This run uses the IHP SG13G2 PDK with a modified .lib file. The gates' delay, capacitance and power values were changed, so the results differ from those of the original IHP SG13G2. The other PDK files (.lef, .gds, wire RC) are unchanged.

===== config.mk =====
export PLATFORM = ihp-sg13g2
export DESIGN_NAME = sdram_port_arbiter
export DESIGN_NICKNAME = d
export VERILOG_FILES = /design/src/rtl/sdram_port_arbiter.sv
export SDC_FILE = /design/constraint.sdc
export NUM_CORES = 1
export LEC_CHECK = 0
export ABC_AREA = 1
export BUFFER_PORTS_ARGS = -buffer_cell sg13g2_buf_4
export CAP_MARGIN = 20
export CORE_UTILIZATION = 44
export DETAILED_ROUTE_END_ITERATION = 10
export LIB_FILES = /design/modified/sg13g2_stdcell_typ_1p20V_25C.lib
export PLACE_DENSITY = 0.78
export SETUP_SLACK_MARGIN = 0.4
export SLEW_MARGIN = 20
export SYNTH_ARGS = -nofsm -noshare
export SYNTH_HDL_FRONTEND = slang
export SYNTH_SLANG_ARGS = --single-unit

===== constraint.sdc =====
create_clock -name iclk -period 1.6 [get_ports iclk]
set_input_delay 0.16 -clock iclk [delete_from_list [all_inputs] [get_ports iclk]]
set_output_delay 0.16 -clock iclk [all_outputs]
set_load 0.005 [all_outputs]

===== src/rtl/sdram_port_arbiter.sv =====
// Two-client round-robin front end for the single sdram_controller request/ack port.
// One transaction in flight; commands latched at grant, acks and read data registered.
module sdram_port_arbiter #(
    parameter int unsigned ADDR_W         = 22,
    parameter int unsigned DATA_W         = 128,
    parameter int unsigned TIMEOUT_CYCLES = 4096
) (
    input  logic              iclk,
    input  logic              ireset_n,
    input  logic              c0_req,
    input  logic              c0_we,
    input  logic [ADDR_W-1:0] c0_addr,
    input  logic [DATA_W-1:0] c0_wdata,
    output logic              c0_ack,
    output logic [DATA_W-1:0] c0_rdata,
    input  logic              c1_req,
    input  logic              c1_we,
    input  logic [ADDR_W-1:0] c1_addr,
    input  logic [DATA_W-1:0] c1_wdata,
    output logic              c1_ack,
    output logic [DATA_W-1:0] c1_rdata,
    output logic              owrite_req,
    output logic              oread_req,
    output logic [ADDR_W-1:0] oaddress,
    output logic [DATA_W-1:0] owdata,
    input  logic              iwrite_ack,
    input  logic              iread_ack,
    input  logic [DATA_W-1:0] iread_data,
    output logic [1:0]        ogrant,
    output logic              otimeout
);

    localparam int unsigned     CntW    = $clog2(TIMEOUT_CYCLES + 1);
    localparam logic [CntW-1:0] CntLast = CntW'(TIMEOUT_CYCLES - 1);

    typedef enum logic [1:0] {StIdle, StIssue, StWaitRel} state_e;

    state_e            state_q, state_d;
    logic              ptr_q, ptr_d;      // client favoured when both request
    logic              owner_q, owner_d;
    logic              we_q, we_d;
    logic [ADDR_W-1:0] addr_q, addr_d;
    logic [DATA_W-1:0] wdata_q, wdata_d;
    logic              wr_req_q, wr_req_d;
    logic              rd_req_q, rd_req_d;
    logic [1:0]        grant_q, grant_d;
    logic              ack0_q, ack0_d;
    logic              ack1_q, ack1_d;
    logic [DATA_W-1:0] rdata0_q, rdata0_d;
    logic [DATA_W-1:0] rdata1_q, rdata1_d;
    logic              timeout_q, timeout_d;
    logic [CntW-1:0]   cnt_q, cnt_d;
    logic              win;
    logic              matched;

    always_comb begin
        state_d   = state_q;
        ptr_d     = ptr_q;
        owner_d   = owner_q;
        we_d      = we_q;
        addr_d    = addr_q;
        wdata_d   = wdata_q;
        wr_req_d  = wr_req_q;
        rd_req_d  = rd_req_q;
        grant_d   = grant_q;
        ack0_d    = 1'b0;
        ack1_d    = 1'b0;
        rdata0_d  = rdata0_q;
        rdata1_d  = rdata1_q;
        timeout_d = timeout_q;
        cnt_d     = cnt_q;
        win       = (c0_req && c1_req) ? ptr_q : c1_req;
        matched   = we_q ? iwrite_ack : iread_ack;

        unique case (state_q)
            StIdle: begin
                if (c0_req || c1_req) begin
                    owner_d  = win;
                    we_d     = win ? c1_we : c0_we;
                    addr_d   = win ? c1_addr : c0_addr;
                    wdata_d  = win ? c1_wdata : c0_wdata;
                    wr_req_d = win ? c1_we : c0_we;
                    rd_req_d = win ? ~c1_we : ~c0_we;
                    grant_d  = win ? 2'b10 : 2'b01;
                    cnt_d    = '0;
                    state_d  = StIssue;
                end
            end
            StIssue: begin
                if (matched || cnt_q == CntLast) begin
                    wr_req_d = 1'b0;
                    rd_req_d = 1'b0;
                    ack0_d   = ~owner_q;
                    ack1_d   = owner_q;
                    state_d  = StWaitRel;
                    // A real ack wins over a timeout landing on the same cycle.
                    if (matched) begin
                        if (!we_q && !owner_q) rdata0_d = iread_data;
                        if (!we_q && owner_q)  rdata1_d = iread_data;
                    end else begin
                        timeout_d = 1'b1;
                    end
                end else begin
                    cnt_d = cnt_q + CntW'(1);
                end
            end
            StWaitRel: begin
                if (!iwrite_ack && !iread_ack) begin
                    grant_d = 2'b00;
                    ptr_d   = ~owner_q;
                    state_d = StIdle;
                end
            end
            default: state_d = StIdle;
        endcase
    end

    always_ff @(posedge iclk or negedge ireset_n) begin
        if (!ireset_n) begin
            state_q   <= StIdle;
            ptr_q     <= 1'b0;
            owner_q   <= 1'b0;
            we_q      <= 1'b0;
            addr_q    <= '0;
            wdata_q   <= '0;
            wr_req_q  <= 1'b0;
            rd_req_q  <= 1'b0;
            grant_q   <= 2'b00;
            ack0_q    <= 1'b0;
            ack1_q    <= 1'b0;
            rdata0_q  <= '0;
            rdata1_q  <= '0;
            timeout_q <= 1'b0;
            cnt_q     <= '0;
        end else begin
            state_q   <= state_d;
            ptr_q     <= ptr_d;
            owner_q   <= owner_d;
            we_q      <= we_d;
            addr_q    <= addr_d;
            wdata_q   <= wdata_d;
            wr_req_q  <= wr_req_d;
            rd_req_q  <= rd_req_d;
            grant_q   <= grant_d;
            ack0_q    <= ack0_d;
            ack1_q    <= ack1_d;
            rdata0_q  <= rdata0_d;
            rdata1_q  <= rdata1_d;
            timeout_q <= timeout_d;
            cnt_q     <= cnt_d;
        end
    end

    assign owrite_req = wr_req_q;
    assign oread_req  = rd_req_q;
    assign oaddress   = addr_q;
    assign owdata     = wdata_q;
    assign ogrant     = grant_q;
    assign otimeout   = timeout_q;
    assign c0_ack     = ack0_q;
    assign c1_ack     = ack1_q;
    assign c0_rdata   = rdata0_q;
    assign c1_rdata   = rdata1_q;

endmodule


===== ihp-sg13g2_excerpts/config.mk =====
# Some lines of ihp-sg13g2/config.mk
# A value set with ?= is a default, which the design's own settings replace.
export DONT_USE_CELLS += \
sg13g2_lgcp_1 \
sg13g2_sighold \
sg13g2_slgcp_1 \
sg13g2_dfrbp_2
export IO_PLACER_V ?= Metal2
export IO_PLACER_H ?= Metal3
export MIN_ROUTING_LAYER    ?= Metal2
export MAX_ROUTING_LAYER    ?= Metal5

===== ihp-sg13g2_excerpts/tech.lef =====
# Some lines of ihp-sg13g2/lef/sg13g2_tech.lef
LAYER Metal1
  TYPE ROUTING ;
  DIRECTION HORIZONTAL ;
  PITCH 0.42 ;
  WIDTH 0.16 ;
END Metal1
LAYER Metal2
  TYPE ROUTING ;
  DIRECTION VERTICAL ;
  PITCH 0.48 ;
  WIDTH 0.20 ;
END Metal2
LAYER Metal3
  TYPE ROUTING ;
  DIRECTION HORIZONTAL ;
  PITCH 0.42 ;
  WIDTH 0.20 ;
END Metal3
LAYER Metal4
  TYPE ROUTING ;
  DIRECTION VERTICAL ;
  PITCH 0.48 ;
  WIDTH 0.20 ;
END Metal4
LAYER Metal5
  TYPE ROUTING ;
  DIRECTION HORIZONTAL ;
  PITCH 0.42 ;
  WIDTH 0.20 ;
END Metal5
# Some lines of ihp-sg13g2/lef/sg13g2_stdcell.lef
SITE CoreSite
  CLASS CORE ;
  SIZE 0.48 BY 3.78 ;
END CoreSite

===== ihp-sg13g2_excerpts/setRC.tcl =====
# Some lines of ihp-sg13g2/setRC.tcl
# Resistance in kohm and capacitance in pF, per um of wire. Final timing uses extracted values instead.
set_layer_rc -layer Metal2 -resistance 2.53519E-03 -capacitance 1.69121E-04
set_layer_rc -layer Metal3 -resistance 1.54329E-03 -capacitance 1.82832E-04
set_layer_rc -layer Metal4 -resistance 6.31424E-04 -capacitance 1.66454E-04
set_layer_rc -layer Metal5 -resistance 6.84051E-04 -capacitance 8.57431E-05
set_wire_rc -signal -resistance 2.07259E-03 -capacitance 1.73072E-04
set_wire_rc -clock -resistance 2.48603E-03 -capacitance 1.44812E-04

===== ihp-sg13g2_excerpts/modified/cells.lib =====
/* modified .lib: these are not the original PDK's values */
/* Excerpt of the modified library that the flow read. It holds, for a selection of cell families,
   the type with the most total area after synthesis (run 1). Some cells of the worst setup path
   after layout (run 1) are included. Some of that path's arcs have their delay table, with only the
   index points near the path's slews and loads. Where several tables fit an arc's edges, the
   slowest sets its delay; tables that set no delay on this path are left out. The other tables are
   samples, cut to their first index points. Other cells, attributes and tables are omitted. */
/* /design/modified/sg13g2_stdcell_typ_1p20V_25C.lib (modified) */
library (sg13g2_stdcell_typ_1p20V_25C) {
  delay_model : table_lookup;
  capacitive_load_unit (1,pf);
  leakage_power_unit : "1pW";
  time_unit : "1ns";
  voltage_unit : "1V";
  nom_voltage : 1.2;
  power_lut_template (POWER_7x7ds1) {
    variable_1 : input_transition_time;
    variable_2 : total_output_net_capacitance;
  }
  lu_table_template (TIMING_DELAY_7x7ds1) {
    variable_1 : input_net_transition;
    variable_2 : total_output_net_capacitance;
  }
  power_lut_template (passive_POWER_7x1ds1) {
    variable_1 : input_transition_time;
  }
  cell (sg13g2_a21oi_1) {
    area : 9.072;
    cell_leakage_power : 101.885;
    pin (Y) {
      direction : "output";
      function : "!((A1*A2)+B1)";
      internal_power () {
        related_pin : "B1";
        rise_power (POWER_7x7ds1) {
          index_1 ("0.0186, 0.0966, 0.174");
          index_2 ("0.001, 0.0234");
          values ( \
            "0.00399065, 0.00478687", \
            "0.00388488, 0.00434402", \
            "0.00415891, 0.0042078" \
          );
        }
      }
    }
    pin (A1) {
      direction : "input";
      capacitance : 0.00253169;
      rise_capacitance : 0.00250817;
      fall_capacitance : 0.00255521;
    }
    pin (A2) {
      direction : "input";
      capacitance : 0.00256157;
      rise_capacitance : 0.00260049;
      fall_capacitance : 0.00252265;
    }
    pin (B1) {
      direction : "input";
      capacitance : 0.00241776;
      rise_capacitance : 0.00247699;
      fall_capacitance : 0.00235854;
    }
  }
  cell (sg13g2_a21oi_2) {
    area : 14.5152;
    pin (Y) {
      direction : "output";
      function : "!((A1*A2)+B1)";
      timing () {
        related_pin : "B1";
        timing_sense : negative_unate;
        timing_type : combinational;
        when : "(A1 * !A2)";
        cell_fall (TIMING_DELAY_7x7ds1) {
          index_1 ("0.0186, 0.0966");
          index_2 ("0.001, 0.0468, 0.078");
          values ( \
            "0.0160325, 0.0591278, 0.0868152", \
            "0.0315699, 0.0959904, 0.126094" \
          );
        }
      }
    }
    pin (A1) {
      direction : "input";
      capacitance : 0.00488295;
      rise_capacitance : 0.00483681;
      fall_capacitance : 0.00492909;
    }
    pin (A2) {
      direction : "input";
      capacitance : 0.00510744;
      rise_capacitance : 0.00518394;
      fall_capacitance : 0.00503093;
    }
    pin (B1) {
      direction : "input";
      capacitance : 0.00473769;
      rise_capacitance : 0.00485659;
      fall_capacitance : 0.00461879;
    }
  }
  cell (sg13g2_and2_1) {
    area : 9.072;
    cell_leakage_power : 79.8138;
    pin (X) {
      direction : "output";
      function : "(A*B)";
      timing () {
        related_pin : "A";
        timing_sense : positive_unate;
        timing_type : combinational;
        cell_rise (TIMING_DELAY_7x7ds1) {
          index_1 ("0.0186, 0.0966");
          index_2 ("0.001, 0.0234");
          values ( \
            "0.0914905, 0.186413", \
            "0.135912, 0.232178" \
          );
        }
      }
    }
    pin (A) {
      direction : "input";
      capacitance : 0.00231373;
      rise_capacitance : 0.00231538;
      fall_capacitance : 0.00231207;
    }
    pin (B) {
      direction : "input";
      capacitance : 0.00230787;
      rise_capacitance : 0.00235644;
      fall_capacitance : 0.00225929;
    }
  }
  cell (sg13g2_buf_1) {
    area : 7.2576;
    cell_leakage_power : 110.317;
    pin (X) {
      direction : "output";
      function : "A";
    }
    pin (A) {
      direction : "input";
      capacitance : 0.00158437;
      rise_capacitance : 0.00160491;
      fall_capacitance : 0.00156383;
    }
  }
  cell (sg13g2_buf_8) {
    area : 23.5872;
    pin (X) {
      direction : "output";
      function : "A";
      timing () {
        related_pin : "A";
        timing_sense : positive_unate;
        timing_type : combinational;
        cell_fall (TIMING_DELAY_7x7ds1) {
          index_1 ("0.0186, 0.0966");
          index_2 ("0.001, 0.1872, 0.312");
          values ( \
            "0.0498022, 0.101581, 0.129799", \
            "0.0791564, 0.131891, 0.160156" \
          );
        }
      }
    }
    pin (A) {
      direction : "input";
      capacitance : 0.00599605;
      rise_capacitance : 0.0060962;
      fall_capacitance : 0.0058959;
    }
  }
  cell (sg13g2_dfrbpq_1) {
    area : 48.9888;
    cell_leakage_power : 234.837;
    pin (Q) {
      direction : "output";
      function : "IQ";
    }
    pin (CLK) {
      direction : "input";
      capacitance : 0.00276968;
      rise_capacitance : 0.00296935;
      fall_capacitance : 0.00253673;
      internal_power () {
        rise_power (passive_POWER_7x1ds1) {
          index_1 ("0.0186, 0.0966");
          values ( \
            "0.0171225, 0.0165238" \
          );
        }
      }
    }
    pin (D) {
      direction : "input";
      capacitance : 0.00141962;
      rise_capacitance : 0.00140953;
      fall_capacitance : 0.00142972;
    }
    pin (RESET_B) {
      direction : "input";
      capacitance : 0.00508666;
      rise_capacitance : 0.00509659;
      fall_capacitance : 0.00507838;
    }
    ff (IQ,IQN) {
      clear : "RESET_B'";
      clocked_on : "CLK";
      next_state : "D";
    }
  }
  cell (sg13g2_dfrbpq_2) {
    area : 50.8032;
    pin (Q) {
      direction : "output";
      function : "IQ";
      timing () {
        related_pin : "CLK";
        timing_sense : non_unate;
        timing_type : rising_edge;
        cell_rise (TIMING_DELAY_7x7ds1) {
          index_1 ("0.0186, 0.0966");
          index_2 ("0.001, 0.0468");
          values ( \
            "0.162455, 0.232068", \
            "0.198877, 0.268481" \
          );
        }
      }
    }
    pin (CLK) {
      direction : "input";
      capacitance : 0.00277906;
      rise_capacitance : 0.00297907;
      fall_capacitance : 0.00254571;
    }
    pin (D) {
      direction : "input";
      capacitance : 0.00142328;
      rise_capacitance : 0.00141333;
      fall_capacitance : 0.00143324;
    }
    pin (RESET_B) {
      direction : "input";
      capacitance : 0.00513072;
      rise_capacitance : 0.00514108;
      fall_capacitance : 0.00512209;
    }
    ff (IQ,IQN) {
      clear : "RESET_B'";
      clocked_on : "CLK";
      next_state : "D";
    }
  }
  cell (sg13g2_inv_1) {
    area : 5.4432;
    cell_leakage_power : 31.5016;
    pin (Y) {
      direction : "output";
      function : "!(A)";
    }
    pin (A) {
      direction : "input";
      capacitance : 0.00243733;
      rise_capacitance : 0.00248132;
      fall_capacitance : 0.00239335;
    }
  }
  cell (sg13g2_inv_2) {
    area : 7.2576;
    pin (Y) {
      direction : "output";
      function : "!(A)";
      timing () {
        related_pin : "A";
        timing_sense : negative_unate;
        timing_type : combinational;
        cell_fall (TIMING_DELAY_7x7ds1) {
          index_1 ("0.0186, 0.0966, 0.174");
          index_2 ("0.001, 0.0468");
          values ( \
            "0.0221476, 0.0917336", \
            "0.0437992, 0.150079", \
            "0.0549916, 0.193523" \
          );
        }
      }
    }
    pin (A) {
      direction : "input";
      capacitance : 0.00482365;
      rise_capacitance : 0.00490994;
      fall_capacitance : 0.00473735;
    }
  }
  cell (sg13g2_nand2_1) {
    area : 7.2576;
    cell_leakage_power : 58.4968;
    pin (Y) {
      direction : "output";
      function : "!(A*B)";
    }
    pin (A) {
      direction : "input";
      capacitance : 0.00225103;
      rise_capacitance : 0.00228356;
      fall_capacitance : 0.00221849;
    }
    pin (B) {
      direction : "input";
      capacitance : 0.00232293;
      rise_capacitance : 0.0024149;
      fall_capacitance : 0.00223096;
    }
  }
  cell (sg13g2_nand2_2) {
    area : 10.8864;
    pin (Y) {
      direction : "output";
      function : "!(A*B)";
      timing () {
        related_pin : "B";
        timing_sense : negative_unate;
        timing_type : combinational;
        cell_fall (TIMING_DELAY_7x7ds1) {
          index_1 ("0.0186, 0.0966");
          index_2 ("0.001, 0.0468, 0.078");
          values ( \
            "0.0449433, 0.178468, 0.267567", \
            "0.0768564, 0.228005, 0.318064" \
          );
        }
      }
    }
    pin (A) {
      direction : "input";
      capacitance : 0.00436146;
      rise_capacitance : 0.00443369;
      fall_capacitance : 0.00428924;
    }
    pin (B) {
      direction : "input";
      capacitance : 0.00445624;
      rise_capacitance : 0.0046428;
      fall_capacitance : 0.00426968;
    }
  }
  cell (sg13g2_nor2_1) {
    area : 7.2576;
    cell_leakage_power : 48.0956;
    pin (Y) {
      direction : "output";
      function : "!(A+B)";
      internal_power () {
        related_pin : "B";
        rise_power (POWER_7x7ds1) {
          index_1 ("0.0186, 0.0966, 0.174");
          index_2 ("0.001, 0.0234, 0.039");
          values ( \
            "0.00227585, 0.00270153, 0.00270408", \
            "0.00219086, 0.00244346, 0.00247965", \
            "0.00234786, 0.00242092, 0.00244032" \
          );
        }
      }
    }
    pin (A) {
      direction : "input";
      capacitance : 0.00206766;
      rise_capacitance : 0.00204828;
      fall_capacitance : 0.00208704;
    }
    pin (B) {
      direction : "input";
      capacitance : 0.00198496;
      rise_capacitance : 0.00203508;
      fall_capacitance : 0.00193483;
    }
  }
  cell (sg13g2_nor2_2) {
    area : 10.8864;
    pin (Y) {
      direction : "output";
      function : "!(A+B)";
      timing () {
        related_pin : "A";
        timing_sense : negative_unate;
        timing_type : combinational;
        cell_rise (TIMING_DELAY_7x7ds1) {
          index_1 ("0.0186, 0.0966");
          index_2 ("0.001, 0.0234");
          values ( \
            "0.0551524, 0.148684", \
            "0.0878193, 0.191657" \
          );
        }
      }
    }
    pin (A) {
      direction : "input";
      capacitance : 0.00394626;
      rise_capacitance : 0.00391517;
      fall_capacitance : 0.00397735;
    }
    pin (B) {
      direction : "input";
      capacitance : 0.00381094;
      rise_capacitance : 0.00391076;
      fall_capacitance : 0.00371111;
    }
  }
  cell (sg13g2_o21ai_1) {
    area : 9.072;
    cell_leakage_power : 75.984;
    pin (Y) {
      direction : "output";
      function : "!((A1+A2)*B1)";
      timing () {
        related_pin : "A1";
        timing_sense : negative_unate;
        timing_type : combinational;
        cell_rise (TIMING_DELAY_7x7ds1) {
          index_1 ("0.0186, 0.0966, 0.174");
          index_2 ("0.001, 0.0234");
          values ( \
            "0.0888992, 0.297424", \
            "0.126813, 0.340523", \
            "0.151466, 0.377407" \
          );
        }
      }
    }
    pin (A1) {
      direction : "input";
      capacitance : 0.00242752;
      rise_capacitance : 0.00249421;
      fall_capacitance : 0.00236082;
    }
    pin (A2) {
      direction : "input";
      capacitance : 0.00240523;
      rise_capacitance : 0.00253983;
      fall_capacitance : 0.00227064;
    }
    pin (B1) {
      direction : "input";
      capacitance : 0.00231093;
      rise_capacitance : 0.00237573;
      fall_capacitance : 0.00224614;
    }
  }
}

(results with the modified .lib)
### Word level (Yosys, flattened, before mapping)

Index checks and enable logic that the tools add are counted.

| cells by class | value |
|---|---|
| equal/unequal tests | 7 |
| multiplexer cells | 25 |
| add/sub/neg operators | 1 |
| bitwise gates (word level) | 4 |
| reductions and logical operators | 22 |

Operator list:

| operator | number |
|---|---|
| 128-bit two-way mux | 1 |
| 13-bit two-way mux | 2 |
| 13-bit case mux with 2 select lines | 1 |
| 22-bit two-way mux | 1 |
| 3-bit AND reduction | 5 |
| 13-bit by 1-bit adder with 13-bit output, second input constant | 1 |
| 13-bit by 12-bit equality test with 1-bit output, second input constant | 1 |
| 1-bit two-way mux | 11 |
| 2-bit two-way mux | 5 |
| 2-bit inequality test, second input constant | 4 |
| 4-bit AND reduction | 2 |
| 2-bit case mux with 3 select lines | 1 |
| 1-bit logical AND | 4 |
| 1-bit zero test | 4 |
| 1-bit NOT | 4 |
| 1-bit case mux with 2 select lines | 2 |
| 2-bit case mux with 2 select lines | 1 |
| 2-bit AND reduction | 2 |
| 2-bit nonzero test | 2 |
| 2-bit by 1-bit equality test with 1-bit output, second input constant | 1 |
| 2-bit equality test, second input constant | 1 |
| 2-bit zero test | 1 |
| 1-bit logical OR | 2 |

| storage, ports and cells | value |
|---|---|
| output and inout port bits | 413 |
| register bits after elaboration | 431 |
| word-level logic and storage cells | 74 |

### Logic depth before layout (Yosys ltp)

Gate-level depths: netlist (run 1).

| depth | value |
|---|---|
| depth in word-level cells | 5 |
| mapped depth | 12 |

### Worst setup path before layout (run 1)

OpenSTA, ideal clock, no wires.

| timing path | value |
|---|---|
| path type | register to register |
| from | register cnt_q[0] |
| to | register rd_req_q (netlist: oread_req) |
| cell stages (with the launch flop) | 12 |
| data required time | 1.487 ns |
| setup time | 0.113 ns |
| path buffers | 0 |
| data arrival time | 1.480 ns |
| clock period less this slack | 1.593 ns |
| setup slack | 0.007 ns |
| cells stage by stage | dfrbpq_1 > nand2_2 > nor3_2 > nand3_1 > nor3_2 > nand3_1 > nor3_2 > a21oi_2 > nor2_2 > inv_4 > a21oi_2 > inv_2 |

| between the ends | value |
|---|---|
| word-level cells in the longest chain between the ends | 4 |

RTL lines:

| item | RTL line | text |
|---|---|---|
| start: declaration | 52 | `logic [CntW-1:0] cnt_q, cnt_d;` |
| start signal: assignment | 150 | `cnt_q <= cnt_d;` |
| 13-bit by 12-bit equality test with 1-bit output | 90 | `if (matched \|\| cnt_q == CntLast) begin` |
| 1-bit logical OR | 90 |  |
| 2-bit inequality test (no line) | n/a |  |
| 3-bit AND reduction (no line) | n/a |  |
| end signal: assignment | 143 | `rd_req_q <= rd_req_d;` |
| end: declaration | 45 | `logic rd_req_q, rd_req_d;` |

No other way between the ends.
A chain may end at the register's enable or synchronous reset.

### Worst setup path in the final report (run 1)

| timing path | value |
|---|---|
| from | register cnt_q[0] |
| to | register cnt_q[2] |

| between the ends | value |
|---|---|
| word-level cells in the longest chain between the ends | 4 |
| elaborated cells between the ends (all ways) | 7 |
| classes of those cells | 1 x add/sub; 2 x eq/ne; 2 x mux; 2 x reduce/logical |

RTL lines:

| item |
|---|
| branches (longest 4 deep; another with 13-bit by 1-bit adder with 13-bit output) |

Several ways; the timed one is not identified. The select of a mux whose other input is x is not followed.

### The excerpt's cells in the synthesized netlist (run 1)

Instances and area:

| cell type | number | area of all instances (µm²) |
|---|---|---|
| dfrbpq_1 | 431 | 21114.2 |
| a21oi_1 | 421 | 3819.3 |
| nor2_1 | 273 | 1981.3 |
| inv_1 | 323 | 1758.2 |
| nand2_1 | 127 | 921.7 |
| buf_1 | 122 | 885.4 |
| o21ai_1 | 35 | 317.5 |
| a21oi_2 | 3 | 43.5 |
| nor2_2 | 3 | 32.7 |
| and2_1 | 3 | 27.2 |
| buf_8 | 1 | 23.6 |
| nand2_2 | 2 | 21.8 |
| inv_2 | 2 | 14.5 |
| types not in the excerpt (12) | 169 | 1846.8 |
| total | 1915 | 32807.8 |

### Cell delays on the worst setup path of the routed design (run 1)

Extracted parasitics: loads include the wires, and delays are computed at the effective capacitance, not at the whole load.

| launch | value |
|---|---|
| path type | register to register |
| clock arrival at the launching flip-flop | 0.2330 ns |

Arcs:

| cell type | timing arc | edge in and out | wire delay to the input (ns) | slew at the input (ns) | fanout | load capacitance (pF) | arc delay (ns) |
|---|---|---|---|---|---|---|---|
| dfrbpq_2 | CLK to Q | rise to rise | 0.0000 | 0.0202 | 2 | 0.0103 | 0.1773 |
| nand2_2 | B to Y | rise to fall | 0.0001 | 0.0341 | 2 | 0.0177 | 0.1010 |
| buf_1 | A to X | fall to fall | 0.0003 | 0.0856 | 1 | 0.0025 | 0.0668 |
| buf_1 | A to X | fall to fall | 0.0000 | 0.0163 | 1 | 0.0060 | 0.0506 |
| buf_1 | A to X | fall to fall | 0.0001 | 0.0220 | 1 | 0.0027 | 0.0461 |
| buf_1 | A to X | fall to fall | 0.0000 | 0.0150 | 1 | 0.0042 | 0.0468 |
| buf_1 | A to X | fall to fall | 0.0001 | 0.0181 | 1 | 0.0030 | 0.0454 |
| buf_1 | A to X | fall to fall | 0.0000 | 0.0156 | 1 | 0.0033 | 0.0450 |
| buf_2 | A to X | fall to fall | 0.0000 | 0.0160 | 1 | 0.0145 | 0.0614 |
| buf_8 | A to X | fall to fall | 0.0003 | 0.0269 | 1 | 0.0096 | 0.0553 |
| buf_1 | A to X | fall to fall | 0.0002 | 0.0154 | 1 | 0.0033 | 0.0451 |
| buf_1 | A to X | fall to fall | 0.0000 | 0.0161 | 1 | 0.0029 | 0.0445 |
| [4 not listed] | n/a | n/a | n/a | n/a | n/a | n/a | n/a |
| buf_1 | A to X | fall to fall | 0.0000 | 0.0192 | 1 | 0.0067 | 0.0530 |
| buf_2 | A to X | fall to fall | 0.0001 | 0.0237 | 1 | 0.0078 | 0.0573 |
| buf_1 | A to X | fall to fall | 0.0001 | 0.0198 | 1 | 0.0086 | 0.0567 |
| buf_1 | A to X | fall to fall | 0.0002 | 0.0280 | 1 | 0.0071 | 0.0565 |
| buf_1 | A to X | fall to fall | 0.0001 | 0.0246 | 1 | 0.0075 | 0.0563 |
| buf_2 | A to X | fall to fall | 0.0001 | 0.0256 | 1 | 0.0097 | 0.0600 |
| buf_8 | A to X | fall to fall | 0.0002 | 0.0218 | 3 | 0.0179 | 0.0556 |
| nor2_2 | A to Y | fall to rise | 0.0003 | 0.0175 | 2 | 0.0089 | 0.0878 |
| nand2b_2 | A_N to Y | rise to rise | 0.0001 | 0.0854 | 1 | 0.0137 | 0.1617 |
| inv_2 | A to Y | rise to fall | 0.0003 | 0.0613 | 1 | 0.0106 | 0.0527 |
| a21oi_2 | B1 to Y | fall to rise | 0.0002 | 0.0365 | 1 | 0.0060 | 0.0489 |
| a21oi_2 | B1 to Y | rise to fall | 0.0000 | 0.0481 | 1 | 0.0060 | 0.0274 |

| end of the path | value |
|---|---|
| data arrival time | 1.9887 ns |
| data required time | 1.7168 ns |
| setup slack | -0.2719 ns |

(results with the modified .lib)
==> results.py, run 1 <==
metrics = {
    "min_path": {
        "min_path_cells": 3,
        "hp-class": "in -> reg",
    },
    "pwr": {
        "p_seq_frac": 0.600,
        "powerDensity_mw_per_mm2": 1169,
        "pwr-share-clk": 0.136,
        "ir_drop_mv": 25.59,
        "switching_power_w": 0.01130,
        "switching_share": 0.1893,
        "comb_power_share": 0.264,
        "intPower_w": 0.04839,
        "p_leak_nw": 1342,
    },
    "worst_setup_path": {
        "crit_required_ns": 1.72,
        "arrival_ns": 1.99,
        "rr_endpoint": "cnt_q[2]",
        "r2r_setup_slack_ns": -0.27,
        "rr_worst_depth": 27,
        "timing.rr.start": "cnt_q[0]",
        "crit_end": "cnt_q[2]",
        "startpoint": "cnt_q[0]",
        "path_max_fanout": 3,
        "startpoint_type": "flop",
        "endpoint_kind": "flop",
        "worstSetupPathType": "reg -> reg",
    },
    "placed_design": {
        "dp.final_hpwl_um": 88530,
        "port_buffers": 848,
        "dp.cells": 2933,
        "gp_congestion": 0.6648,
        "placed_area_mm2": 0.04643,
    },
    "yosys": {
        "synthCells": 1915,
        "yosys.area.top_type": "dfrbpq_1",
        "ys_warn_count": 1,
        "syn-cell-area_mm2": 0.03281,
        "synth-seq-cells": 431,
        "synth.area.top_cells": "dfrbpq_1 (64%), a21oi_1 (12%), nor2_1 (6.0%)",
        "synth.distinct_cells": 25,
        "synth_top_cell_area_share": 0.6436,
        "syn_avg_cell_area_um2": 17.13,
        "ys_seq_area_frac": 0.6436,
        "syn-num-nets": 2351,
    },
    "floorplan": {
        "start_util": 0.4484,
        "row_count": 71,
        "nWellTaps": 0,
        "die_w_um": 308.1,
        "io_pins": 849,
        "dieArea_mm2": 0.09492,
        "fp.dieH_um": 308.1,
        "design.core.area_mm2": 0.07317,
    },
    "final_layout": {
        "nNetsFinal": 3501,
        "areaGrowthSynthToFinish_pct": 55.65,
        "drive_gt1_frac": 0.3748,
        "diodes": 0,
        "stdcell_count": 3066,
        "design_area_mm2": 0.05107,
    },
    "drt": {
        "ant_nets": 0,
        "drc": 0,
        "wl_um": 110400,
        "first_iter_violations": 1207,
        "firstDrtPassIters": 5,
        "wire_per_inst_um": 36.02,
        "vias_per_cell": 6.015,
        "num_vias": 18440,
    },
    "sta": {
        "timing.final.crit_share": 1.170,
        "rsz0062_at_grt": "true",
        "fmax_ghz": 0.5342,
        "tightest_slew_ns": 0.3423,
        "fin_crit_ns": 1.872,
        "maxSlewHeadroom": 0.8635,
        "final_hold_viol_count": 0,
        "layout_setup_ws_ns": -0.2719,
        "finalSetupViolCount": 20,
        "skew_ns": 0.009976,
        "drv_fanout": 0,
        "slew_viol_final": 0,
    },
    "clock_network": {
        "cts_tree": "done",
        "clockBufferDepth": 3,
        "clkTransAtPathRegs_ns": 0.02,
        "cts.sink_count": 431,
        "cts_root_buffer": "buf_8",
        "clk_latency_ns": 0.24,
        "cts_made_buffers": 63,
        "htreeDepth": 3,
    },
    "global_route": {
        "grt_pass1_vias": 18940,
        "grt_max_degree": 9,
        "grt_usage": 0.1415,
        "antenna_found_initial": 0,
        "grt_overflow": 0,
        "grt_pass1_wl_um": 151500,
    },
    "run": {
        "drv_cap": 0,
    },
    "run_status": {
        "violations": "negative setup slack",
        "status": "finished with violations",
    },
}
[layout make-up]
type	instances	area (um2)
fill	3033	22100
sequential	431	21120
timing repair buffer	1211	16100
multi-input combinational	1032	9268
clock buffer	66	2767
inverter	326	1822
[cells in the final DEF, fill, tap and decap left out, types with 3 or more instances in the layout]
cell        n
a21oi_1   388
a21oi_2    36
a22oi_1   150
buf_1     222
buf_16     59
buf_2      73
buf_4     866
buf_8      57
dfrbpq_1  428
dfrbpq_2    3
inv_1     312
inv_2      10
inv_4       3
nand2_1   124
nand2_2     5
nor2_1    246
nor2_2     30
nor3_2      3
o21ai_1    35
[registers in the layout, summed over array words and instances (netlist names)]
name,count
owrite_req,1
state_q,2
c0_rdata,128
oaddress,22
ptr_q,1
c0_ack,1
owdata,128
cnt_q,13
we_q,1
ogrant,2
c1_rdata,128
oread_req,1
c1_ack,1
otimeout,1
owner_q,1
[worst max-delay path: stages (launching register included)]
cell	delay, ns
dfrbpq_2	0.18
nand2_2	0.10
buf_1	0.07
buf_1	0.05
buf_1	0.05
buf_1	0.05
buf_1	0.05
buf_1	0.05
buf_2	0.06
buf_8	0.06
buf_1	0.05
buf_1	0.04
buf_1	0.05
buf_1	0.05
buf_1	0.05
buf_1	0.05
buf_1	0.05
buf_2	0.06
buf_1	0.06
buf_1	0.06
buf_1	0.06
buf_2	0.06
buf_8	0.06
nor2_2	0.09
nand2b_2	0.16
inv_2	0.05
a21oi_2	0.05
a21oi_2	0.03
[metrics by stage]
| step | setup WS (ns) | total power, W | setup TNS, ns | hold slack (ns) | util |
|---|---|---|---|---|---|
| after detailed placement | -0.01758 | 0.05011 | -0.06657 | 0.2646 | 0.6346 |
| final | -0.2719 | 0.05969 | -2.295 | 0.07666 | 0.6980 |
| after global routing | -0.3456 | 0.06156 | -4.222 | 0.04617 | 0.6980 |
| after CTS | 0.005194 | 0.05856 | 0 | 0.04695 | 0.6808 |
| after floorplan | 0.007482 | 0.04058 | 0 | 0.2493 | - |
| after global placement | 0.05016 | 0.04955 | 0 | 0.2574 | 0.6346 |
[timing repair]
item                       in CTS  in global routing
resized for setup              58                222
setup endpoints to repair     287                314
pin swaps                       6                 13
hold buffers                    0                  0
setup buffers                  52                 15
[cells by family after synthesis]
family / Yosys count / share of synthesized area
compound gates: 611 / 0.1778
buf+inv: 452 / 0.08323
flops: 431 / 0.6436
simple gates: 421 / 0.09540
[synth_stat cells, drive strengths merged]
cell type,number
dfrbpq,431
nor3,4
nand3,2
a21oi,424
nor4,1
buf,126
nor2,276
a22oi,150
inv,326
nor2b,2
and2,3
nand2b,3
a21o,2
nand3b,1
nand2,129
o21ai,35
[power by group through the flow]
stage | registers, W | logic (W) | clock network (W)
floorplan | 0.0354 | 0.00519 | 0
global placement | 0.0356 | 0.0140 | 0
detailed placement | 0.0357 | 0.0144 | 0
CTS | 0.0357 | 0.0148 | 0.00812
global route | 0.0361 | 0.0169 | 0.00851
finish | 0.0358 | 0.0158 | 0.00812
[metal layers]
layer / GRT usage / vias to the layer above / wire length, um
Metal1: - / 8877 / -
Metal2: 0.3235 / 8872 / 52610
Metal3: 0.2418 / 683 / 52600
Metal4: 0.008006 / 10 / 5185
Metal5: 0 / - / 31
[how the worst min path moves through the flow]
| stage | start | endpoint | slack (ns) |
|---|---|---|---|
| 2_1_floorplan | ireset_n | c0_ack | 0.25 |
| 3_3_place_gp | otimeout | otimeout | 0.26 |
| 3_5_place_dp | otimeout | otimeout | 0.26 |
| 4_1_cts | c1_wdata[94] | owdata[94] | 0.05 |
| 5_1_grt | c0_wdata[15] | owdata[15] | 0.05 |
| 6_report | c1_wdata[94] | owdata[94] | 0.08 |
(Power assumes the default switching activity.)
==> inputs of run 2 (changes only) <==
==> constraint.sdc (replaced) <==
create_clock -name iclk -period 1.6 [get_ports iclk]
set_input_delay 0.48 -clock iclk [delete_from_list [all_inputs] [get_ports iclk]]
set_output_delay 0.48 -clock iclk [all_outputs]
set_load 0.005 [all_outputs]
(results with the modified .lib)
==> run 2 against run 1 <==
The flow now finishes without violations. Cell area grew 13%. Core utilization is 9.0 points higher. Cell count is 2.8% higher. Register-to-register slack gained 0.31 ns. Highest routed layer unchanged. Count of clock-buffer cells in the layout stayed put. Global-route usage grew 0.94 points. Critical path depth is 14 lower. Clock power is 2% higher. Hold slack gained 0.20 ns. Routed wire length rose by 15%. Combinational power grew 18%.
==> results.py, run 2 (synthesis results as in run 1) <==
metrics = {
    "global_route": {
        "grt_use_metal3": 0.2356,
        "grt_pass1_wl_um": 160700,
        "gr-usage-metal4": 0.008140,
        "grt_pass1_vias": 19160,
        "grt_busiest_layer": "Metal2",
        "grt_max_degree": 9,
        "grt_usage": 0.1508,
        "grtUsagemetal2": 0.3730,
        "grt_overflow": 0,
        "antenna_found_initial": 0,
    },
    "clock_network": {
        "htreeDepth": 3,
        "clkTransAtPathRegs_ns": 0.02,
        "clk_latency_ns": 0.23,
        "clockBufferDepth": 3,
        "cts_tree": "done",
        "cts.sink_count": 431,
        "cts_made_buffers": 63,
        "cts_root_buffer": "buf_8",
        "hold_buffers": 0,
    },
    "run": {
        "drv_cap": 0,
    },
    "placed_design": {
        "pre_cts_slack_ns": -0.08299,
        "dp.cells": 2964,
        "gp_congestion": 0.6634,
        "port_buffers": 848,
        "dp.final_hpwl_um": 89390,
    },
    "sta": {
        "layout_setup_ws_ns": 0.03819,
        "drv_fanout": 0,
        "rsz0062_at_grt": "true",
        "maxSlewHeadroom": 0.8738,
        "final_hold_viol_count": 0,
        "fmax_ghz": 0.6403,
        "finalSetupViolCount": 0,
        "timing.final.crit_share": 0.9761,
        "fin_crit_ns": 1.562,
        "slew_viol_final": 0,
        "skew_ns": 0.006498,
        "tightest_slew_ns": 0.3165,
    },
    "worst_setup_path": {
        "cpLargestDelayFamily": "simple AND/OR/NAND/NOR gates",
        "crit_cells": 13,
        "path_max_fanout": 4,
        "startpoint_type": "flop",
        "critPathBufInv": 4,
        "rr_endpoint": "oread_req",
        "slowest_delay_ns": 0.18,
        "r2r_setup_slack_ns": 0.04,
        "critical_path.cell_chain": "nand2_2, nor3_2, nand3_1, nor3_2, nand3_1, nor3_2, a21oi_2, buf_1, nor2_2, buf_2, inv_4, a21oi_2, inv_2",
        "timing.rr.start": "cnt_q[0]",
        "startpoint": "cnt_q[0]",
        "rr_worst_depth": 13,
        "slowest_stage": "nand3_1",
        "worstSetupPathType": "reg -> reg",
        "endpoint_kind": "flop",
        "arrival_ns": 1.68,
        "crit_end": "oread_req",
        "crit_required_ns": 1.72,
        "crit_path_frequent_cell": "nor3_2",
    },
    "floorplan": {
        "nWellTaps": 0,
        "row_count": 71,
        "dieArea_mm2": 0.09492,
        "io_pins": 849,
        "fp.dieH_um": 308.1,
        "start_util": 0.4484,
        "design.core.area_mm2": 0.07317,
        "die_w_um": 308.1,
    },
    "final_layout": {
        "final_common_cell": "buf_4",
        "drive_gt1_frac": 0.4894,
        "stdcell_count": 3153,
        "mostFrequentLayoutCells": "buf_4 (851), dfrbpq_1 (429), inv_1 (316)",
        "diodes": 0,
        "areaGrowthSynthToFinish_pct": 75.66,
        "nNetsFinal": 3588,
        "fin_util": 0.7878,
    },
    "drt": {
        "vias_per_cell": 6.337,
        "drt-metal2-wl_um": 64520,
        "num_vias": 19980,
        "route.metal4.wl_um": 9253,
        "wl_um": 126700,
        "ant_nets": 0,
        "wire_per_inst_um": 40.18,
        "firstDrtPassIters": 6,
        "dr_wl_metal3_um": 52850,
        "drc": 0,
        "first_iter_violations": 1542,
    },
    "pwr": {
        "p_seq_frac": 0.574,
        "switching_power_w": 0.01281,
        "switching_share": 0.2029,
        "ir_drop_mv": 15.94,
        "p_leak_nw": 1310,
        "powerDensity_mw_per_mm2": 1096,
        "totalPowerFinal_w": 0.06315,
        "pwr-share-clk": 0.132,
        "intPower_w": 0.05034,
        "comb_power_share": 0.294,
    },
    "run_status": {
        "status": "completed",
    },
    "min_path": {
        "worstHoldStart": "otimeout",
        "hp-class": "reg -> reg",
    },
}
-- run 2: cell types whose count changed in the layout (fill, tap and decap cells not counted), moves of 4 or more --
cell	previous run	this run
a21oi_2	36	126
nor2_1	246	14
a21oi_1	388	298
buf_1	222	232
buf_4	866	851
inv_2	10	6
buf_16	59	188
buf_8	57	49
buf_2	73	44
nor2_2	30	262
inv_1	312	316
-- run 2: metal layers --
metal | share of wire | vias to the layer above
Metal1 | - | 9066
Metal2 | 0.51 | 9858
Metal3 | 0.42 | 1049
Metal4 | 0.073 | 8
Metal5 | 0.00062 | -
-- run 2: repair_timing --
action / CTS / global route
endpoints found under the setup margin: 410 / 391
setup buffers: 66 / 57
pin swaps: 17 / 32
gates resized for setup: 402 / 254
-- run 2: final cells by class --
type / instances / area [um2]
flip-flops and latches: 431 / 21120
fillers: 2424 / 15530
repair buffers: 1298 / 21350
inverters: 326 / 1807
clock buffers: 66 / 2767
multi-input cells: 1032 / 10600
-- run 2: worst min-delay path by stage --
stage | endpoint | cells after the start
2_1_floorplan | otimeout | 1
3_3_place_gp | otimeout | 1
3_5_place_dp | otimeout | 1
4_1_cts | otimeout | 1
5_1_grt | otimeout | 1
6_report | otimeout | 1
-- run 2: power groups by stage --
stage / clock [W] / combinational (W) / sequential (W)
final: 0.00832 / 0.0186 / 0.0362
after global routing: 0.00864 / 0.0197 / 0.0366
after CTS: 0.00812 / 0.0166 / 0.0359
after detailed placement: 0 / 0.0151 / 0.0359
after global placement: 0 / 0.0147 / 0.0358
after floorplan: 0 / 0.00613 / 0.0356
-- run 2: stage by stage --
stage	area [um2]	hold slack, ns	TNS [ns]
3_5_place_dp	47570	0.2663	-1.944
6_report	57640	0.2759	0
4_1_cts	54740	0.2715	0
2_1_floorplan	34970	0.2493	0
3_3_place_gp	47570	0.2604	-1.393
5_1_grt	57640	0.2817	-1.071
==> inputs of run 3 (changes only) <==
- ABC_AREA: 1 -> not set
(results with the modified .lib)
==> run 3 against run 2 <==
Non-clock buffer count decreased by 114. Cell count decreased by 23%. Via count decreased by 27%. Critical path type is now in -> reg. Largest cell class is now sequential cells.
==> results.py, run 3 <==
metrics = {
    "placed_design": {
        "gp_congestion": 0.6921,
        "pre_cts_slack_ns": -0.1209,
        "port_buffers": 848,
        "placed_area_mm2": 0.04679,
        "dp.final_hpwl_um": 84380,
    },
    "drt": {
        "firstDrtPassIters": 4,
        "wl_um": 102400,
        "drt-metal2-wl_um": 48830,
        "wire_per_inst_um": 42.18,
        "drc": 0,
        "dr_wl_metal3_um": 51520,
        "vias_per_cell": 5.979,
        "first_iter_violations": 747,
        "num_vias": 14520,
        "ant_nets": 0,
        "route.metal4.wl_um": 2073,
    },
    "final_layout": {
        "drive_gt1_frac": 0.4638,
        "nFillCells": 2966,
        "diodes": 0,
        "areaGrowthSynthToFinish_pct": 55.99,
        "mostFrequentLayoutCells": "buf_4 (868), mux2_1 (505), dfrbpq_1 (421)",
        "fin_util": 0.6967,
        "design_area_mm2": 0.05215,
        "multi_input_area_mm2": 0.01134,
        "regArea_mm2": 0.02113,
        "final_common_cell": "buf_4",
        "nNetsFinal": 2863,
    },
    "worst_setup_path": {
        "slowest_delay_ns": 0.19,
        "worstSetupPathType": "in -> reg",
        "endpoint_kind": "flop",
        "arrival_ns": 1.49,
        "path_max_fanout": 5,
        "startpoint_type": "input port",
        "critical_path.cell_chain": "buf_16, nor2b_2, nor2_2, buf_2, buf_1, buf_8, buf_2, buf_8, buf_8, buf_16, buf_16, mux2_1, mux2_1",
        "crit_required_ns": 1.72,
        "slowest_stage": "mux2_1",
    },
    "yosys": {
        "ys_warn_count": 1,
        "synthCells": 1271,
        "yosysMostFrequentCell": "mux2_1",
        "synth.area.top_cells": "dfrbpq_1 (63%), mux2_1 (27%), nand3_1 (1.9%)",
        "syn-num-nets": 1707,
        "yosys.area_share.simple": 0.05210,
        "yosys.area.top_type": "dfrbpq_1",
        "synth-seq-cells": 431,
        "synth_top_cell_area_share": 0.6315,
        "ys_seq_area_frac": 0.6315,
        "yosys-top-cells-count": "mux2_1 (505), dfrbpq_1 (431), nand2_1 (74), nand3_1 (71), buf_2 (41)",
        "synth_flop_cell": "dfrbpq_1",
        "synth.distinct_cells": 32,
        "syn_avg_cell_area_um2": 26.31,
        "syn-cell-area_mm2": 0.03343,
        "synth_xor_area_frac": 0,
        "synthMuxAreaShare": 0.2741,
        "synth_comb_area_leader": "multiplexers",
        "synth_compound_area_frac": 0.009274,
    },
    "pwr": {
        "p_seq_frac": 0.575,
        "pwr-share-clk": 0.131,
        "p_leak_nw": 1391,
        "intPower_w": 0.05243,
        "switching_share": 0.1587,
        "switching_power_w": 0.009889,
        "ir_drop_mv": 25.95,
        "powerDensity_mw_per_mm2": 1195,
        "comb_power_share": 0.295,
    },
    "clock_network": {
        "cts_root_buffer": "buf_8",
        "clockBufferDepth": 3,
        "htreeDepth": 3,
        "clk_latency_ns": 0.24,
        "clkTransAtPathRegs_ns": 0.02,
        "cts_tree": "done",
        "cts_made_buffers": 63,
        "cts.sink_count": 431,
        "hold_buffers": 0,
    },
    "global_route": {
        "grt_pass1_vias": 15940,
        "grt_overflow": 0,
        "grt_pass1_wl_um": 141400,
        "grt_usage": 0.1325,
        "grt_max_degree": 9,
        "antenna_found_initial": 0,
    },
    "sta": {
        "fmax_ghz": 0.7305,
        "tightest_slew_ns": 0.2226,
        "drv_fanout": 0,
        "tns_ns": 0,
        "rsz0062_at_grt": "true",
        "slew_viol_final": 0,
        "fin_crit_ns": 1.369,
        "final_hold_viol_count": 0,
        "skew_ns": 0.006652,
        "timing.final.crit_share": 0.8556,
        "maxSlewHeadroom": 0.9112,
        "finalSetupViolCount": 0,
        "layout_setup_ws_ns": 0.2310,
    },
    "run": {
        "drv_cap": 0,
    },
    "floorplan": {
        "start_util": 0.4467,
        "io_pins": 849,
        "fp.dieH_um": 310.7,
        "row_count": 72,
        "die_w_um": 310.7,
        "nWellTaps": 0,
        "design.core.area_mm2": 0.07485,
        "dieArea_mm2": 0.09651,
    },
    "run_status": {
        "status": "completed",
    },
    "min_path": {
        "hp-class": "reg -> reg",
    },
}
==> run 3: cell types whose count changed after synthesis, sizes merged, moves of 6 or more <==
cell / previous run / this run
nor2: 276 / 12
or3: 0 / 6
mux2: 0 / 505
nand3: 2 / 71
o21ai: 35 / 17
nand2: 129 / 74
nand4: 0 / 7
buf: 126 / 93
a22oi: 150 / 5
inv: 326 / 12
nor4: 1 / 7
a21oi: 424 / 3
==> run 3: critical path, delay by kind of cell <==
kind / cells / cell delay (ns)
multiplexers: 2 / 0.34
buffers and inverters: 9 / 0.50
AND/OR/NAND/NOR: 2 / 0.17
==> run 3: repair_timing <==
action | CTS | global route
setup buffers | 34 | 35
gates resized for setup | 130 | 166
endpoints found under the hold margin | 0 | 0
pin swaps | 20 | 40
setup endpoints to repair | 404 | 384
==> run 3: cell families after synthesis <==
kind of cell    Yosys count
compound gates           30
flops                   431
buf+inv                 105
mux                     505
simple gates            200
==> run 3: worst paths after layout <==
check | to | startpoint | slack (ns) | cells after the start
min | otimeout | otimeout | 0.32 | 1
min in group asynchronous | c0_rdata[53] | ireset_n | 0.52 | 2
min reg2reg | otimeout | otimeout | 0.32 | 1
max in group asynchronous | c1_rdata[125] | ireset_n | 0.64 | 5
max | owdata[61] | c0_req | 0.23 | 13
max reg2reg | owdata[61] | ptr_q | 0.38 | 12
==> run 3: through the flow <==
stage / hold WS, ns / power [W] / instances
after floorplan: 0.2796 / 0.04428 / 1271
after global placement: 0.2994 / 0.05274 / 2293
after detailed placement: 0.3176 / 0.05302 / 2293
after CTS: 0.3242 / 0.06165 / 2393
after global routing: 0.3380 / 0.06406 / 2428
final: 0.3185 / 0.06232 / 2428
==> run 3: area by class of cell <==
| class | count | area share |
|---|---|---|
| Clock buffer | 66 | 0.05305 |
| Sequential cell | 431 | 0.4052 |
| Multi-Input combinational cell | 735 | 0.2174 |
| Timing Repair Buffer | 1184 | 0.3231 |
| Inverter | 12 | 0.001252 |
==> run 3: layer usage <==
metal | vias up | GRT usage | part of all wire
Metal4 | 0 | 0.002762 | 0.020
Metal3 | 271 | 0.2385 | 0.50
Metal2 | 7052 | 0.2931 | 0.48
Metal1 | 7193 | - | -
Metal5 | - | 0 | 0
==> run 3: power by group through the flow <==
stage,Sequential (W),Clock [W],Combinational (W)
2_1_floorplan,0.0354,0,0.00888
3_3_place_gp,0.0357,0,0.0170
3_5_place_dp,0.0358,0,0.0172
4_1_cts,0.0358,0.00816,0.0177
5_1_grt,0.0362,0.00857,0.0193
6_report,0.0358,0.00813,0.0184
